<file path="src/rtl/subsample_mixer_pkg.sv">
// Shared definitions for the subsample mixer: register map, config struct, shift clamp helper.
package subsample_mixer_pkg;

  localparam logic [15:0] MIXER_REG_CONTROL = 16'hF000;
  localparam logic [15:0] MIXER_REG_SHIFT   = 16'hF001;
  localparam logic [15:0] MIXER_REG_MUTE_LO = 16'hF002;
  localparam logic [15:0] MIXER_REG_MUTE_HI = 16'hF003;

  localparam int unsigned CTRL_ENABLE_BIT = 0;
  localparam int unsigned CTRL_CLEAR_BIT  = 1;

  typedef struct packed {
    logic        Enable;
    logic [4:0]  Shift;
    logic [31:0] MuteMask;
  } MixerConfig_t;

  function automatic logic [4:0] clamp_shift(input logic [4:0] value,
                                             input int unsigned max_shift);
    if (32'(value) > max_shift) return 5'(max_shift);
    return value;
  endfunction

endpackage

</file>
<file path="src/rtl/sample_fifo.sv">
// First-word-fall-through sample queue; data_o holds the last popped word while empty.
module sample_fifo #(
  parameter int unsigned Width = 16,
  parameter int unsigned Depth = 4
) (
  input  logic             clk_i,
  input  logic             rst_ni,
  input  logic             push_i,
  input  logic [Width-1:0] data_i,
  input  logic             pop_i,
  output logic [Width-1:0] data_o,
  output logic             full_o,
  output logic             empty_o
);

  localparam int unsigned PtrW = $clog2(Depth);

  logic [Width-1:0] mem_q [Depth];
  logic [PtrW-1:0]  wr_ptr_q, wr_ptr_d;
  logic [PtrW-1:0]  rd_ptr_q, rd_ptr_d;
  logic [PtrW:0]    count_q, count_d;
  logic [Width-1:0] last_q, last_d;
  logic             push_ok, pop_ok;

  assign full_o  = (count_q == (PtrW+1)'(Depth));
  assign empty_o = (count_q == '0);

  assign pop_ok  = pop_i & ~empty_o;
  // A push into a full queue still succeeds when a pop frees a slot in the same cycle.
  assign push_ok = push_i & (~full_o | pop_ok);

  assign data_o = empty_o ? last_q : mem_q[rd_ptr_q];

  always_comb begin
    wr_ptr_d = wr_ptr_q;
    rd_ptr_d = rd_ptr_q;
    count_d  = count_q;
    last_d   = last_q;
    if (push_ok) wr_ptr_d = wr_ptr_q + PtrW'(1);
    if (pop_ok) begin
      rd_ptr_d = rd_ptr_q + PtrW'(1);
      last_d   = mem_q[rd_ptr_q];
    end
    case ({push_ok, pop_ok})
      2'b10:   count_d = count_q + (PtrW+1)'(1);
      2'b01:   count_d = count_q - (PtrW+1)'(1);
      default: count_d = count_q;
    endcase
  end

  always_ff @(posedge clk_i or negedge rst_ni) begin
    if (!rst_ni) begin
      wr_ptr_q <= '0;
      rd_ptr_q <= '0;
      count_q  <= '0;
      last_q   <= '0;
    end else begin
      wr_ptr_q <= wr_ptr_d;
      rd_ptr_q <= rd_ptr_d;
      count_q  <= count_d;
      last_q   <= last_d;
    end
  end

  always_ff @(posedge clk_i) begin
    if (push_ok) mem_q[wr_ptr_q] <= data_i;
  end

endmodule

</file>
<file path="src/rtl/subsample_mixer.sv">
// Per-voice subsample accumulator with mute, programmable shift and output FIFO.
// Optional output saturation with sticky o_Clipped: define OCTANE_MIXER_SATURATION_EN.
module subsample_mixer
  import subsample_mixer_pkg::*;
#(
  parameter int unsigned SUBSAMPLE_WIDTH = 16,
  parameter int unsigned NUM_VOICES      = 16,
  parameter int unsigned SAMPLE_WIDTH    = 16,
  parameter int unsigned FIFO_DEPTH      = 4
) (
  input  logic                       i_Clock,
  input  logic                       i_Reset_n,
  input  logic [SUBSAMPLE_WIDTH-1:0] i_Subsample,
  input  logic                       i_SubsampleValid,
  input  logic [4:0]                 i_SubsampleVoice,
  input  logic                       i_FrameEnd,
  input  logic [15:0]                i_RegisterNumber,
  input  logic [15:0]                i_RegisterValue,
  input  logic                       i_RegisterWriteEnable,
  output logic [SAMPLE_WIDTH-1:0]    o_Sample,
  output logic                       o_SampleValid,
  input  logic                       i_SampleReady,
  output logic                       o_FrameDropped,
  output logic                       o_Clipped
);

  localparam int unsigned VoiceBits = (NUM_VOICES > 1) ? $clog2(NUM_VOICES) : 0;
  localparam int unsigned ACC_WIDTH = SUBSAMPLE_WIDTH + VoiceBits;
  localparam int unsigned MAX_SHIFT = ACC_WIDTH - 1;

  MixerConfig_t cfg_q, cfg_d;
  logic         clear_sticky;

  logic signed [ACC_WIDTH-1:0] acc_q, acc_d;
  logic signed [ACC_WIDTH-1:0] term, acc_sum;
  logic signed [ACC_WIDTH-1:0] frame_sum_q, frame_sum_d;
  logic [4:0]                  frame_shift_q, frame_shift_d;
  logic                        frame_vld_q, frame_vld_d;
  logic                        voice_in_range, take, frame_end;

  logic [SAMPLE_WIDTH-1:0] sample;
  logic                    fifo_full, fifo_empty, fifo_pop;
  logic                    dropped_q, dropped_d;

  // Register bus decode
  always_comb begin
    cfg_d        = cfg_q;
    clear_sticky = 1'b0;
    if (i_RegisterWriteEnable) begin
      case (i_RegisterNumber)
        MIXER_REG_CONTROL: begin
          cfg_d.Enable = i_RegisterValue[CTRL_ENABLE_BIT];
          clear_sticky = i_RegisterValue[CTRL_CLEAR_BIT];
        end
        MIXER_REG_SHIFT:   cfg_d.Shift = clamp_shift(i_RegisterValue[4:0], MAX_SHIFT);
        MIXER_REG_MUTE_LO: cfg_d.MuteMask[15:0] = i_RegisterValue;
        MIXER_REG_MUTE_HI: cfg_d.MuteMask[31:16] = i_RegisterValue;
        default: ;
      endcase
    end
  end

  assign voice_in_range = (32'(i_SubsampleVoice) < NUM_VOICES);
  assign take = i_SubsampleValid & cfg_q.Enable & voice_in_range
              & ~cfg_q.MuteMask[i_SubsampleVoice];
  assign term      = take ? ACC_WIDTH'($signed(i_Subsample)) : '0;
  assign acc_sum   = acc_q + term;
  assign frame_end = i_SubsampleValid & i_FrameEnd & cfg_q.Enable;

  // Stage 1: accumulate; on frame end capture the sum and the shift in force this cycle.
  always_comb begin
    acc_d         = acc_q;
    frame_vld_d   = 1'b0;
    frame_sum_d   = frame_sum_q;
    frame_shift_d = frame_shift_q;
    if (!cfg_q.Enable) begin
      acc_d = '0;
    end else if (frame_end) begin
      acc_d         = '0;
      frame_vld_d   = 1'b1;
      frame_sum_d   = acc_sum;
      frame_shift_d = cfg_q.Shift;
    end else if (i_SubsampleValid) begin
      acc_d = acc_sum;
    end
  end

  // Stage 2: scale and narrow, feeding the FIFO push.
`ifdef OCTANE_MIXER_SATURATION_EN
  localparam int unsigned ExtW = (ACC_WIDTH > SAMPLE_WIDTH) ? ACC_WIDTH : SAMPLE_WIDTH;
  localparam logic signed [ExtW-1:0] SatMax = ExtW'({1'b0, {(SAMPLE_WIDTH-1){1'b1}}});
  localparam logic signed [ExtW-1:0] SatMin = ~SatMax;

  logic signed [ExtW-1:0] shifted_ext;
  logic                   clip_hi, clip_lo;
  logic                   clipped_q, clipped_d;

  assign shifted_ext = ExtW'(frame_sum_q >>> frame_shift_q);
  assign clip_hi     = (shifted_ext > SatMax);
  assign clip_lo     = (shifted_ext < SatMin);

  always_comb begin
    sample = shifted_ext[SAMPLE_WIDTH-1:0];
    if (clip_hi) sample = SatMax[SAMPLE_WIDTH-1:0];
    else if (clip_lo) sample = SatMin[SAMPLE_WIDTH-1:0];
    clipped_d = (frame_vld_q & (clip_hi | clip_lo)) | (clipped_q & ~clear_sticky);
  end

  always_ff @(posedge i_Clock or negedge i_Reset_n) begin
    if (!i_Reset_n) clipped_q <= 1'b0;
    else            clipped_q <= clipped_d;
  end

  assign o_Clipped = clipped_q;
`else
  assign sample    = SAMPLE_WIDTH'(frame_sum_q >>> frame_shift_q);
  assign o_Clipped = 1'b0;
`endif

  assign fifo_pop = ~fifo_empty & i_SampleReady;

  // Set wins over a same-cycle clear.
  assign dropped_d = (frame_vld_q & fifo_full & ~fifo_pop) | (dropped_q & ~clear_sticky);

  always_ff @(posedge i_Clock or negedge i_Reset_n) begin
    if (!i_Reset_n) begin
      cfg_q.Enable   <= 1'b1;
      cfg_q.Shift    <= 5'(VoiceBits);
      cfg_q.MuteMask <= '0;
      acc_q          <= '0;
      frame_sum_q    <= '0;
      frame_shift_q  <= '0;
      frame_vld_q    <= 1'b0;
      dropped_q      <= 1'b0;
    end else begin
      cfg_q          <= cfg_d;
      acc_q          <= acc_d;
      frame_sum_q    <= frame_sum_d;
      frame_shift_q  <= frame_shift_d;
      frame_vld_q    <= frame_vld_d;
      dropped_q      <= dropped_d;
    end
  end

  sample_fifo #(
    .Width (SAMPLE_WIDTH),
    .Depth (FIFO_DEPTH)
  ) u_fifo (
    .clk_i   (i_Clock),
    .rst_ni  (i_Reset_n),
    .push_i  (frame_vld_q),
    .data_i  (sample),
    .pop_i   (fifo_pop),
    .data_o  (o_Sample),
    .full_o  (fifo_full),
    .empty_o (fifo_empty)
  );

  assign o_SampleValid  = ~fifo_empty;
  assign o_FrameDropped = dropped_q;

endmodule

</file>
<file path="config.mk">
export PLATFORM = asap7
export DESIGN_NAME = subsample_mixer
export DESIGN_NICKNAME = d
export VERILOG_FILES = /design/src/rtl/subsample_mixer_pkg.sv /design/src/rtl/sample_fifo.sv /design/src/rtl/subsample_mixer.sv
export SDC_FILE = /design/constraint.sdc
export NUM_CORES = 1
export LEC_CHECK = 0
export BUFFER_PORTS_ARGS = -buffer_cell BUFx2_ASAP7_75t_R
export CAP_MARGIN = 15
export CORE_MARGIN = 3
export CORE_UTILIZATION = 25
export CORNER = BC
export DETAILED_ROUTE_END_ITERATION = 12
export PLACE_DENSITY_LB_ADDON = 0.1
export REMOVE_ABC_BUFFERS = 1
export SETUP_SLACK_MARGIN = 2.0
export SKIP_CTS_REPAIR_TIMING = 1
export SLEW_MARGIN = 20
export SYNTH_ARGS = -nofsm -noshare
export SYNTH_HDL_FRONTEND = slang
export SYNTH_SLANG_ARGS = --single-unit
</file>
<file path="constraint.sdc">
# times in ps, capacitances in fF
create_clock -name i_Clock -period 570 [get_ports i_Clock]
set_input_delay 57 -clock i_Clock [delete_from_list [all_inputs] [get_ports i_Clock]]
set_output_delay 57 -clock i_Clock [all_outputs]
set_load 3 [all_outputs]
</file>
* After elaboration in Yosys (flattened, before gate mapping) *
Memories as Yosys holds them, arrays and structs flattened.
Cells that the tools add are included.

word-level totals
  bits in registers = 108
  bits of input ports = 59
  memories = 1
  bits in writable memories = 64
  output and inout port bits = 19

memories
  memory        depth  width  rd ports  clocked after Yosys merged registers in  wr ports  line               source
  u_fifo.mem_q  4      16     1         0                                        1         sample_fifo.sv:18  logic [Width-1:0] mem_q [Depth];

cells by class
  mux-type cells = 19
  magnitude comparators = 3
  reductions and logical operators = 7
  bitwise logic cells = 18
  $add $sub $neg = 5
  equality and inequality tests = 8
  shift operators = 1

operators with widths
  operator              number
  $mux 20               4
  $eq 16x16->1 const B  4
  $add 20x20->20        1
  $sshr 20x5->16        1
  $mux 16               1
  $and 1x1->1           11
  $mux 1                10
  $mux 5                2
  $reduce_and 2->1      5
  $lt 5x6->1 const B    1
  $pmux 3 s2            1
  $bmux 1 s5            1
  $gt 5x5->1 const B    1
  $lt 5x5->1 const B    1
  $not 1->1             5
  $add 2x1->2 const B   2
  $add 3x1->3 const B   1
  $eq 3x3->1 const B    1
  $logic_not 3->1       1
  $ne 3x2->1 const B    1
  $sub 3x1->3 const B   1
  $eq 2x1->1 const B    1
  $eq 2x2->1 const B    1
  $or 1x1->1            2
  $reduce_bool 2->1     1

* Logic depth before layout (Yosys ltp) *
Gate-level depths: netlist of the first run.

  depth after elaboration = 9
  mapped depth = 18

* Modules after synthesis *
From an unflattened synthesis of the first run, not the netlist that was laid out.

second synthesis, totals
  cells, all modules = 1300
  area total of the unflattened synthesis = 160.963 um^2

modules (own cells, without submodules)
  module           cells an instance  area each (um^2)  seq. area each (um^2)  instances
  subsample_mixer  834                99.683            26.157                 1
  sample_fifo      466                61.280            27.381                 1

* Worst setup path before layout of the first run *
OpenSTA, ideal clock, no wires.

  path kind = input port to flip-flop
  from = input port i_SubsampleVoice[0]
  to = register frame_sum_q[18]
  setup slack = 114.4 ps
  required time = 564.1 ps
  cell stages on the path = 18
  data arrival time = 449.6 ps
  cells stage by stage = BUFx4f AND2x2 AO21x1 AOI221x1 AOI221x1 BUFx2 BUFx2 NAND2x1 FAx1 INVx1 AO21x1 AO31x2 AO221x1 OA31x2 NOR3x1 OA21x2 OR4x1 OA211x2

between the ends
  longest elaborated chain between the ends = 6

RTL lines
  item                          line                    source
  start: declaration            subsample_mixer.sv:15   input logic [4:0] i_SubsampleVoice,
  $bmux 1 s5                    subsample_mixer.sv:65   & ~cfg_q.MuteMask[i_SubsampleVoice];
  $mux 1 (not written as such)  subsample_mixer.sv:65
  $not 1->1                     subsample_mixer.sv:65
  $and 1x1->1 (*)               subsample_mixer.sv:65
  $mux 20 (*)                   subsample_mixer.sv:66   assign term = take ? ACC_WIDTH'($signed(i_Subsample)) : '0;
  $add 20x20->20 (*)            subsample_mixer.sv:67   assign acc_sum = acc_q + term;
  end signal: assignment        subsample_mixer.sv:138  frame_sum_q <= frame_sum_d;
  end: declaration              subsample_mixer.sv:36   logic signed [ACC_WIDTH-1:0] frame_sum_q, frame_sum_d;

Mark *: on every way between the ends. The rest lies on a longest branch, timed or not. The select of a mux whose other input is x is not followed.
A chain may end at the register's enable or synchronous reset.

* Worst setup path after layout of the first run *
  from = register cfg_q[13] in the netlist's numbering
  to = register acc_q[16]

between the ends
  longest elaborated chain between the ends = 9

RTL lines
  item                          line                    source
  start: declaration            subsample_mixer.sv:31   MixerConfig_t cfg_q, cfg_d;
  start signal: assignment      subsample_mixer.sv:136  cfg_q <= cfg_d;
  $bmux 1 s5                    subsample_mixer.sv:65
  $mux 1 (not written as such)  subsample_mixer.sv:65
  $not 1->1                     subsample_mixer.sv:65
  $and 1x1->1                   subsample_mixer.sv:65
  $mux 20                       subsample_mixer.sv:66
  $add 20x20->20                subsample_mixer.sv:67
  $mux 20                       subsample_mixer.sv:83   end else if (i_SubsampleValid) begin
  $mux 20                       subsample_mixer.sv:78   end else if (frame_end) begin
  $mux 20                       subsample_mixer.sv:76   if (!cfg_q.Enable) begin
  end signal: assignment        subsample_mixer.sv:130  acc_q <= '0;
  end signal: assignment        subsample_mixer.sv:137  acc_q <= acc_d;
  end: declaration              subsample_mixer.sv:34   logic signed [ACC_WIDTH-1:0] acc_q, acc_d;

Every way passes these cells. The select of a mux whose other input is x is not followed.

==> results of run 1 <==
[cell usage in the layout (no fill, tap or decap), types with 3 or more instances in the layout]
master / count
AO21x1: 169
NAND2x1: 154
INVx1: 117
OA21x2: 112
AND2x2: 102
DFFASRHQNx1: 92
TIEHIx1: 92
BUFx2: 79
NOR2x1: 74
DFFHQNx1: 64
OA211x2: 48
XNOR2x2: 33
AOI21x1: 32
AND3x1: 29
OR3x1: 26
OR2x2: 26
BUFx16f: 16
AO32x1: 14
MAJx2: 14
OAI21x1: 13
AO221x1: 10
AOI22x1: 9
AND4x1: 9
OAI22x1: 7
BUFx3: 6
AOI221x1: 5
OR4x1: 5
AOI211x1: 5
OA31x2: 5
INVx3: 4
AO31x2: 3
NOR3x1: 3
XNOR2x1: 3
BUFx4f: 3
[critical path: cells and delay by family (launching register included)]
| kind | cells | cell delay (ps) |
|---|---|---|
| fa+ha+maj | 1 | 25 |
| flops | 1 | 45 |
| compound gates | 8 | 183 |
| simple gates | 5 | 117 |
| buf+inv | 2 | 33 |
[routing by layer]
metal / GRT usage / vias up / part of all wire
M1: - / 4494 / -
M2: 0.1064 / 6339 / 0.43
M3: 0.09353 / 317 / 0.47
M4: 0.01570 / 93 / 0.049
M5: 0.01980 / 2 / 0.050
M6: 0 / 0 / 0
M7: 0 / - / 0
[cell type report]
| cell class | count | area, µm² |
|---|---|---|
| sequential | 156 | 53.54 |
| clock inverter | 7 | 0.8165 |
| inverter | 117 | 5.118 |
| tie | 93 | 4.068 |
| timing repair buffer | 83 | 6.211 |
| fill | 3020 | 448.7 |
| tap | 231 | 6.736 |
| clock buffer | 25 | 6.546 |
| multi-input combinational | 929 | 94.64 |
[through the flow]
step	worst slack (ps)	hold slack, ps	cells	power, mW
6_report	146.9	8.534	1641	1.464
5_1_grt	135.2	3.725	1641	1.527
4_1_cts	144.0	2.599	1641	1.488
3_5_place_dp	105.1	41.15	1609	0.9580
3_3_place_gp	108.4	41.10	1609	0.9568
2_1_floorplan	-29.74	31.21	1295	0.8428
[state kept, by name (all words and copies together), names as in the netlist]
register and flops:
u_fifo.count_q 3, u_fifo.rd_ptr_q 2, acc_q 20, u_fifo.wr_ptr_q 2
cfg_q 22, frame_shift_q 5, o_FrameDropped 1, frame_vld_q 1
frame_sum_q 20, u_fifo.mem_q 64, u_fifo.last_q 16
[logic make-up (layout without fill, tap and decap cells)]
| family | count (synthesis) | count (layout) | share of synthesized area |
|---|---|---|---|
| buf+inv | 199 | 232 | 0.07048 |
| flops | 156 | 156 | 0.3356 |
| simple gates | 435 | 435 | 0.2434 |
| other cells | 2 | 93 | 0.0005484 |
| compound gates | 441 | 441 | 0.2986 |
| xor+xnor | 38 | 38 | 0.03848 |
| fa+ha+maj | 15 | 15 | 0.01280 |
[power groups by stage]
stage	registers [mW]	clock network (mW)	logic [mW]
after global routing	0.449	0.552	0.526
after detailed placement	0.455	0	0.503
after global placement	0.455	0	0.502
after CTS	0.447	0.538	0.503
after floorplan	0.476	0	0.366
final	0.446	0.526	0.492
[path summary, 6_finish.rpt]
path	start	to	slack, ps
worst min register to register	cfg_q[33]$_DFFE_PN0P_	cfg_q[33]$_DFFE_PN0P_	41
worst max-delay path	cfg_q[13]$_DFFE_PN0P_	acc_q[16]$_DFFE_PN0P_	147
min in group asynchronous	i_Reset_n	u_fifo.last_q[12]$_DFFE_PN0P_	28
worst min-delay path	i_RegisterValue[10]	cfg_q[10]$_DFFE_PN0P_	9
worst max register to register	cfg_q[13]$_DFFE_PN0P_	acc_q[16]$_DFFE_PN0P_	147
max in group asynchronous	i_Reset_n	acc_q[7]$_DFFE_PN0P_	410
==> key figures, run 1 <==
Min path
  • Worst hold stages: 2
  • Worst Hold Class: in -> reg

Layout
  • Area Growth Syn to Fin: 11.39%
  • Antenna Cells: 0
  • Final #Nets: approximately 1500
  • Layout cell share with drive strength beyond 1: 0.3326
  • End-of-flow core utilization: 0.2836
  • Fin area: between 150 and 200 µm²

Clocking
  • Worst-path clk slew: about 10 ps
  • Sink Count: 156
  • Clock Latency Late Sink: 63 ps
  • Num CTS Buffers: 17
  • H-tree Lvls: 4
  • CTS tree: done
  • Root buffer cell: BUFx8
  • Clock buffer depth: 2

Setup path
  • Crit path arrival time: 469 ps
  • CP Cell Sequence: NAND2x1 > OA211x2 > OR3x1 > AO221x1 > BUFx3 > OR3x1 > FAx1 > INVx1 > AO21x1 > AO31x2 > AO221x1 > OA31x2 > OR4x1 > AO22x1 > NAND3x1 > AO32x1
  • Setup crit start kind: register
  • CP max FO: 16
  • CP required: 616 ps
  • Slowest-stage cell, CP: DFFASRHQNx1
  • Worst R2R Path Depth: 16
  • Max stage delay on crit path: 45 ps
  • CP Class: reg -> reg
  • Critical path capture point type: register

Logic synthesis
  • Mapped Cells: 1286
  • Dominant cell type by area after synthesis: DFFASRHQNx1
  • Synthesis-stage register bit count: between 150 and 200
  • Top post-synthesis cells by area: DFFASRHQNx1 (22%), DFFHQNx1 (12%), AO21x1 (9.3%)
  • Synth Area per Inst: ~0.12 µm²
  • Ys async rst share: 0.5897
  • Main flop type after synthesis: DFFASRHQNx1
  • Yosys synthesis warning count: 1
  • Synth cell types: 46
  • Sequential fraction of the synthesis area: 0.3356
  • Syn Std Cell Area: 159.5 µm²
  • Dominant cell by count in the synthesized netlist: AO21x1
  • Most frequent cells after synthesis: AO21x1 (169), NAND2x1 (154), INVx1 (117)
  • Synth top area share: 0.2186

STA
  • Clk_skew: 5.525 ps
  • Max-slew headroom: 0.2862
  • Final setup violation count: 0
  • Fin crit share: 0.7424
  • Final Hold Viols: 0
  • Fin. max-slew vios: 0
  • Tmin final: 423.1 ps
  • RSZ-0062 raised after global routing: false
  • Setup TNS: 0 ps
  • Worst Max-Slew Pin Slew: 228.4 ps
  • Max frequency: about 2400 MHz

Power
  • Comb power frac: 0.336
  • Switching part of the total: 0.3311
  • PwrDens: 8239 mW/mm²
  • Max VDD drop: 2555 µV
  • P_sw: 0.4846 mW
  • Pint: 0.9791 mW
  • Leak: 107.2 nW
  • Clock share of power: 0.359
  • Sequential Power Share: 0.305

Floorplanning
  • Rows: about 90
  • Die Y-Extent: approximately 31 µm
  • Width of the die: around 31 µm
  • IO Pins: 78
  • Die area: about 1000 µm²
  • Core Footprint: between 600 and 700 µm²
  • Initial Utilization: 0.2546

Placed design
  • HPWL after DPL: 2.878 mm
  • Post-DP Area: 170.3 µm²
  • GP Congestion: 0.5432
  • Port bufs: 76

Detailed routing
  • DRT antenna net count: 0
  • Wire per inst: 2.361 µm
  • Routed WL: 3.875 mm
  • Wl on M2: 1.655 mm
  • M3 WL post-DR: 1.833 mm
  • M4 Wirelength: around 190 µm
  • DRC: 0
  • Via count: 11245
  • Pre-antenna DRT Iters: 4
  • Via density: 6.853
  • Initial DRC count: 209

Global routing
  • Wire length of the first global-routing pass: 5.865 mm
  • Largest net degree at the start of global routing: 67
  • Total Routing Usage GR: 0.04823
  • Total gr overflow: 0
  • Number of global-route vias before repair: just over 10000

Flow run
  • Max cap viols: 0

Status
  • Status: finished clean
No activity file was read; power rests on OpenSTA's default activity.
==> run 2: changes to the inputs <==
ABC_AREA = 1   (was default)
clock period = 425 ps   (was 570 ps; I/O delays follow)
==> run 2 against run 1 <==
- flip-flop and latch count is the same
- final area shrank 5.1%
- clock skew shrank 0.13 ps
- clock power grew 47%
- utilization grew 0.96 points
==> key figures, run 2 <==
Detailed routing
  • M4 Wirelength: 174 µm
  • Pre-antenna DRT Iters: 4
  • Routed WL: 3.330 mm
  • Wl on M2: 1.443 mm
  • Via count: 9848
  • DRC: 0
  • DRT antenna net count: 0
  • Wire per inst: 2.108 µm
  • Via density: about 6.2
  • M3 WL post-DR: 1.575 mm
  • Initial DRC count: 192

Setup path
  • CP Class: reg -> reg
  • Critical path capture point type: register
  • CP bufs+invs: 2
  • CP Cell Sequence: INVx1 > AND2x2 > NAND2x1 > AOI21x1 > NAND2x2 > NOR3x1 > INVx1 > FAx1 > NAND3x1 > AOI21x1 > AOI21x1 > OAI21x1 > XOR2x2 > AOI21x1
  • WP depth: 14
  • CP top delay family: simple AND/OR/NAND/NOR gates
  • CP max FO: 9
  • CP required: 469 ps
  • Worst R2R Path Depth: 14
  • Max stage delay on crit path: 54 ps
  • CP dominant cell by count: AOI21x1
  • Setup crit start kind: register
  • FF-to-FF Start: cfg_q[37]$_DFFE_PN1P_
  • End of the critical path: frame_sum_q[18]$_DFFE_PN0P_
  • R2r endpoint: frame_sum_q[18]$_DFFE_PN0P_
  • Crit path arrival time: 409 ps
  • Start point of the critical path: cfg_q[37]$_DFFE_PN1P_
  • Slowest-stage cell, CP: DFFASRHQNx1
  • R2r setup slk: 61 ps

Floorplanning
  • Initial Utilization: 0.2562
  • Die area: 916.2 µm²
  • Rows: 88
  • Die Y-Extent: 30.27 µm
  • Core Footprint: approximately 570 µm²
  • IO Pins: 78
  • Width of the die: a little over 30 µm

Logic synthesis
  • Most frequent cells after synthesis: AO21x1 (239), INVx1 (210), NOR2x1 (201)
  • Synth top area share: 0.2369
  • Ys async rst share: 0.5897
  • Top post-synthesis cells by area: DFFASRHQNx1 (24%), AO21x1 (14%), DFFHQNx1 (13%)
  • Yosys synthesis warning count: 1
  • Main flop type after synthesis: DFFASRHQNx1
  • Synthesis-stage register bit count: 156
  • Synth Area per Inst: 0.1204 µm²
  • Dominant cell by count in the synthesized netlist: AO21x1
  • Synth cell types: 43
  • Mapped Cells: 1223
  • Syn Std Cell Area: 147.2 µm²
  • Dominant cell type by area after synthesis: DFFASRHQNx1
  • Sequential fraction of the synthesis area: 0.3636

Placed design
  • Post-DP Area: 159.2 µm²
  • Pre-CTS setup slack: 50.04 ps
  • Port bufs: 76
  • HPWL after DPL: 2.578 mm
  • Cells after DPL: 1531
  • GP Congestion: between 0.5 and 0.6

Layout
  • Top reg by flops: u_fifo.mem_q
  • Final #Nets: ~1500
  • Antenna Cells: 0
  • Max FFs per register: 64
  • Largest regs: u_fifo.mem_q (64), cfg_q (22)
  • Finished Layout Cells: 1580
  • Area Growth Syn to Fin: 14.48%
  • Fin area: 168.6 µm²
  • Most common cell after layout, fill and taps aside: AO21x1
  • Layout cell share with drive strength beyond 1: 0.1930
  • Most frequent cells in the layout: AO21x1 (239), INVx1 (210), NOR2x1 (201)

STA
  • Worst Max-Slew Pin Slew: 200.6 ps
  • Max frequency: 2746 MHz
  • Max-slew headroom: 0.3731
  • Tmin final: 364.2 ps
  • Final setup violation count: 0
  • Final setup slack of the worst path: ~60 ps
  • Fin crit share: 0.8569
  • Setup TNS: 0 ps
  • Final Hold Viols: 0
  • Fin. max-slew vios: 0
  • RSZ-0062 raised after global routing: false
  • Clk_skew: 5.400 ps

Clocking
  • Clock buffer depth: 2
  • Num CTS Buffers: 17
  • Worst-path clk slew: about 11 ps
  • H-tree Lvls: 4
  • Sink Count: 156
  • Clock Latency Late Sink: 63 ps
  • Root buffer cell: BUFx8
  • CTS tree: done

Flow run
  • Max cap viols: 0

Min path
  • Worst Hold Class: in -> reg

Power
  • Total Power: around 2.9 mW
  • PwrDens: 16920 mW/mm²
  • Leak: 90.62 nW
  • Max VDD drop: 3629 µV

Global routing
  • Total Routing Usage GR: 0.04487
  • Wire length of the first global-routing pass: just over 5 mm
  • Total gr overflow: 0
  • Number of global-route vias before repair: between 9000 and 10000
  • Largest net degree at the start of global routing: 40

Status
  • Status: finished clean
-- run 2: logic make-up (layout without fill, tap and decap cells) --
kind of cell / count (synthesis) / count (layout) / synth area share
simple gates: 374 / 374 / 0.2387
buf+inv: 272 / 362 / 0.09664
flops: 156 / 156 / 0.3636
compound gates: 379 / 379 / 0.2561
xor+xnor: 39 / 39 / 0.04297
other cells: 2 / 93 / 0.0005941
fa+ha+maj: 1 / 1 / 0.001386
-- run 2: final cells by class --
class                           count  area [µm²]
Clock inverter                      6      0.7290
Multi-Input combinational cell    793       79.39
Clock buffer                       26       7.421
Tie cell                           93       4.068
Sequential cell                   156       53.54
Tap cell                          176       5.132
Timing Repair Buffer              112       8.442
Inverter                          218       9.842
Fill cell                        2818       406.2
-- run 2: how the worst min path moves through the flow --
stage	startpoint	to	slack [ps]	cells after the start
5_1_grt	i_RegisterValue[9]	cfg_q[9]$_DFFE_PN0P_	0.2	3
4_1_cts	i_RegisterValue[10]	cfg_q[10]$_DFFE_PN0P_	-13	2
3_5_place_dp	frame_vld_q$_DFF_PN0_	o_FrameDropped$_DFF_PN0_	41	1
3_3_place_gp	frame_vld_q$_DFF_PN0_	o_FrameDropped$_DFF_PN0_	40	1
6_report	i_RegisterValue[10]	cfg_q[10]$_DFFE_PN0P_	5	3
2_1_floorplan	i_Reset_n	cfg_q[34]$_DFFE_PN1P_	17	0
-- run 2: where the power goes --
group	internal, mW	total (mW)	switching, mW
clock network	0.509	0.774	0.265
registers	0.795	0.875	0.0802
logic	0.541	1.20	0.661
total	1.84	2.85	1.01
-- run 2: worst min-delay path, delay by kind of cell --
kind | cells | cell delay, ps
buffers and inverters | 2 | 22
AOI/OAI and AO/OA | 1 | 14
-- run 2: through the flow --
| step | hold WS [ps] | util |
|---|---|---|
| CTS | -12.83 | 0.2911 |
| detailed placement | 40.71 | 0.2769 |
| global route | 0.1850 | 0.2932 |
| floorplan | 16.71 | - |
| finish | 5.202 | 0.2932 |
| global placement | 40.49 | 0.2769 |
-- run 2: routing by layer --
| layer | part of all wire | vias up | GRT usage |
|---|---|---|---|
| M7 | 0 | - | 0 |
| M6 | 0 | 0 | 0 |
| M5 | 0.041 | 2 | 0.01695 |
| M4 | 0.052 | 83 | 0.01870 |
| M3 | 0.47 | 190 | 0.08624 |
| M2 | 0.43 | 5465 | 0.09730 |
| M1 | - | 4108 | - |
==> run 3: changes to the inputs <==
CELL_PAD_IN_SITES_DETAIL_PLACEMENT = 2   (was default)
CELL_PAD_IN_SITES_GLOBAL_PLACEMENT = 2   (was default)
==> run 3 against run 2 <==
- sequential share of layout area up 0.18 points
- combinational power is essentially flat
- register-to-register slack gained 2 ps
- routed wire length increased by 6.1%
- worst setup slack better by 2.4 ps
- flip-flop and latch count unchanged
- power is 2.9% lower
- count of clock-buffer cells in the layout down 4
- critical endpoint is now frame_sum_q[14]$_DFFE_PN0P_
- largest cell class unchanged
- largest power group unchanged
==> key figures, run 3 (same netlist as run 2, synthesis figures left out) <==
Floorplanning
  • Rows: 88
  • Core Footprint: 574.8 µm²
  • IO Pins: 78
  • Die area: 916.2 µm²
  • Width of the die: 30.27 µm
  • Die Y-Extent: 30.27 µm
  • Initial Utilization: 0.2562

STA
  • Fin crit share: 0.8513
  • Final Hold Viols: 0
  • Worst Max-Slew Pin Slew: 182.4 ps
  • Setup TNS: 0 ps
  • Max-slew headroom: 0.4300
  • Tmin final: 361.8 ps
  • Final setup violation count: 0
  • Max frequency: 2764 MHz
  • Clk_skew: 6.423 ps
  • RSZ-0062 raised after global routing: false
  • Hold slack: 4.401 ps
  • Fin. max-slew vios: 0

Layout
  • Finished Layout Cells: 1580
  • Final #Nets: 1451
  • Top reg by flops: u_fifo.mem_q
  • Layout cell share with drive strength beyond 1: 0.1930
  • End-of-flow core utilization: 0.2916
  • Most frequent cells in the layout: AO21x1 (239), INVx1 (210), NOR2x1 (201)
  • Area Growth Syn to Fin: 13.83%
  • Fin area: about 170 µm²
  • Multi-input gate area: slightly below 80 µm²
  • Max FFs per register: 64
  • Antenna Cells: 0
  • Number of fill cells in the layout: 3210
  • Most common cell after layout, fill and taps aside: AO21x1
  • Register area: 53.54 µm²
  • Largest regs: u_fifo.mem_q (64), cfg_q (22)

Global routing
  • Wire length of the first global-routing pass: 5.441 mm
  • Total Routing Usage GR: 0.04729
  • Largest net degree at the start of global routing: 38
  • Number of global-route vias before repair: 9898
  • Total gr overflow: 0

Placed design
  • Port bufs: 76
  • Cells after DPL: 1528
  • HPWL after DPL: 2.724 mm
  • Post-DP Area: ~160 µm²
  • GP Congestion: 0.5362

Clocking
  • Root buffer cell: BUFx8
  • Clock buffer depth: 2
  • Sink Count: 156
  • Num CTS Buffers: 17
  • Worst-path clk slew: 11 ps
  • CTS tree: done
  • Clock Latency Late Sink: 63 ps
  • H-tree Lvls: 4

Setup path
  • R2r setup slk: 63 ps
  • CP top delay family: simple AND/OR/NAND/NOR gates
  • CP required: around 470 ps
  • CP Cell Sequence: INVx1 > AND2x2 > NAND2x1 > AOI21x1 > NAND2x2 > NOR3x1 > INVx1 > FAx1 > NAND3x1 > AOI21x1 > AOI21x1 > OAI21x1 > XOR2x2 > AOI21x1
  • Setup crit start kind: register
  • End of the critical path: frame_sum_q[14]$_DFFE_PN0P_
  • CP Class: reg -> reg
  • CP bufs+invs: 2
  • Worst R2R Path Depth: 14
  • WP depth: 14
  • FF-to-FF Start: cfg_q[37]$_DFFE_PN1P_
  • Start point of the critical path: cfg_q[37]$_DFFE_PN1P_
  • Max stage delay on crit path: 53 ps
  • Crit path arrival time: 406 ps
  • CP dominant cell by count: AOI21x1
  • Critical path capture point type: register
  • CP max FO: 9
  • R2r endpoint: frame_sum_q[14]$_DFFE_PN0P_
  • Slowest-stage cell, CP: DFFASRHQNx1

Flow run
  • Max cap viols: 0

Min path
  • Worst Hold Class: in -> reg

Power
  • Max VDD drop: approximately 3700 µV
  • Leak: 89.51 nW
  • PwrDens: ~17000 mW/mm²

Status
  • Status: finished clean

Detailed routing
  • DRC: 0
  • Routed WL: 3.534 mm
  • Wire per inst: 2.237 µm
  • Initial DRC count: 140
  • Via density: 6.308
  • DRT antenna net count: 0
  • Via count: roughly 10000
  • Pre-antenna DRT Iters: 4
==> run 3: worst min-delay path by stage <==
| stage | start | slack [ps] | cells past startpoint | to |
|---|---|---|---|---|
| after CTS | i_RegisterValue[6] | -13 | 2 | cfg_q[6]$_DFFE_PN0P_ |
| final | i_RegisterValue[9] | 4 | 3 | cfg_q[9]$_DFFE_PN0P_ |
| after global routing | i_RegisterValue[7] | 0.5 | 3 | cfg_q[7]$_DFFE_PN0P_ |
| after floorplan | i_Reset_n | 17 | 0 | cfg_q[34]$_DFFE_PN1P_ |
| after detailed placement | cfg_q[34]$_DFFE_PN1P_ | 42 | 1 | cfg_q[34]$_DFFE_PN1P_ |
| after global placement | frame_vld_q$_DFF_PN0_ | 42 | 1 | o_FrameDropped$_DFF_PN0_ |
==> run 3: tightest hold or removal path, delay by kind of cell <==
family                 cells  cell delay, ps
AO/OA/AOI/OAI              1              14
buffers and inverters      2              22
==> run 3: layer usage <==
layer,wire (µm),track usage
M7,0,0
M6,0,0
M5,137,0.01652
M4,168,0.01705
M3,1704,0.09366
M2,1523,0.1029
==> run 3: cell type report <==
type | instances | share of cell area
clock buffer | 22 | 0.03601
clock inverter | 10 | 0.006872
inverter | 218 | 0.05872
multi-input combinational | 793 | 0.4736
sequential | 156 | 0.3194
tap | 176 | 0.03062
tie | 93 | 0.02427
timing repair buffer | 112 | 0.05045
==> run 3: power breakdown <==
group / internal, mW / leakage [nW] / switching [mW]
Sequential: 0.794 / 20.8 / 0.0719
Combinational: 0.536 / 62.0 / 0.676
Clock: 0.418 / 6.71 / 0.270
==> run 3: stage by stage <==
stage	power (mW)	setup slack [ps]
6_report	2.767	63.19
2_1_floorplan	1.879	50.68
5_1_grt	2.899	45.27
3_3_place_gp	2.106	52.88
4_1_cts	2.812	58.92
3_5_place_dp	2.114	50.06
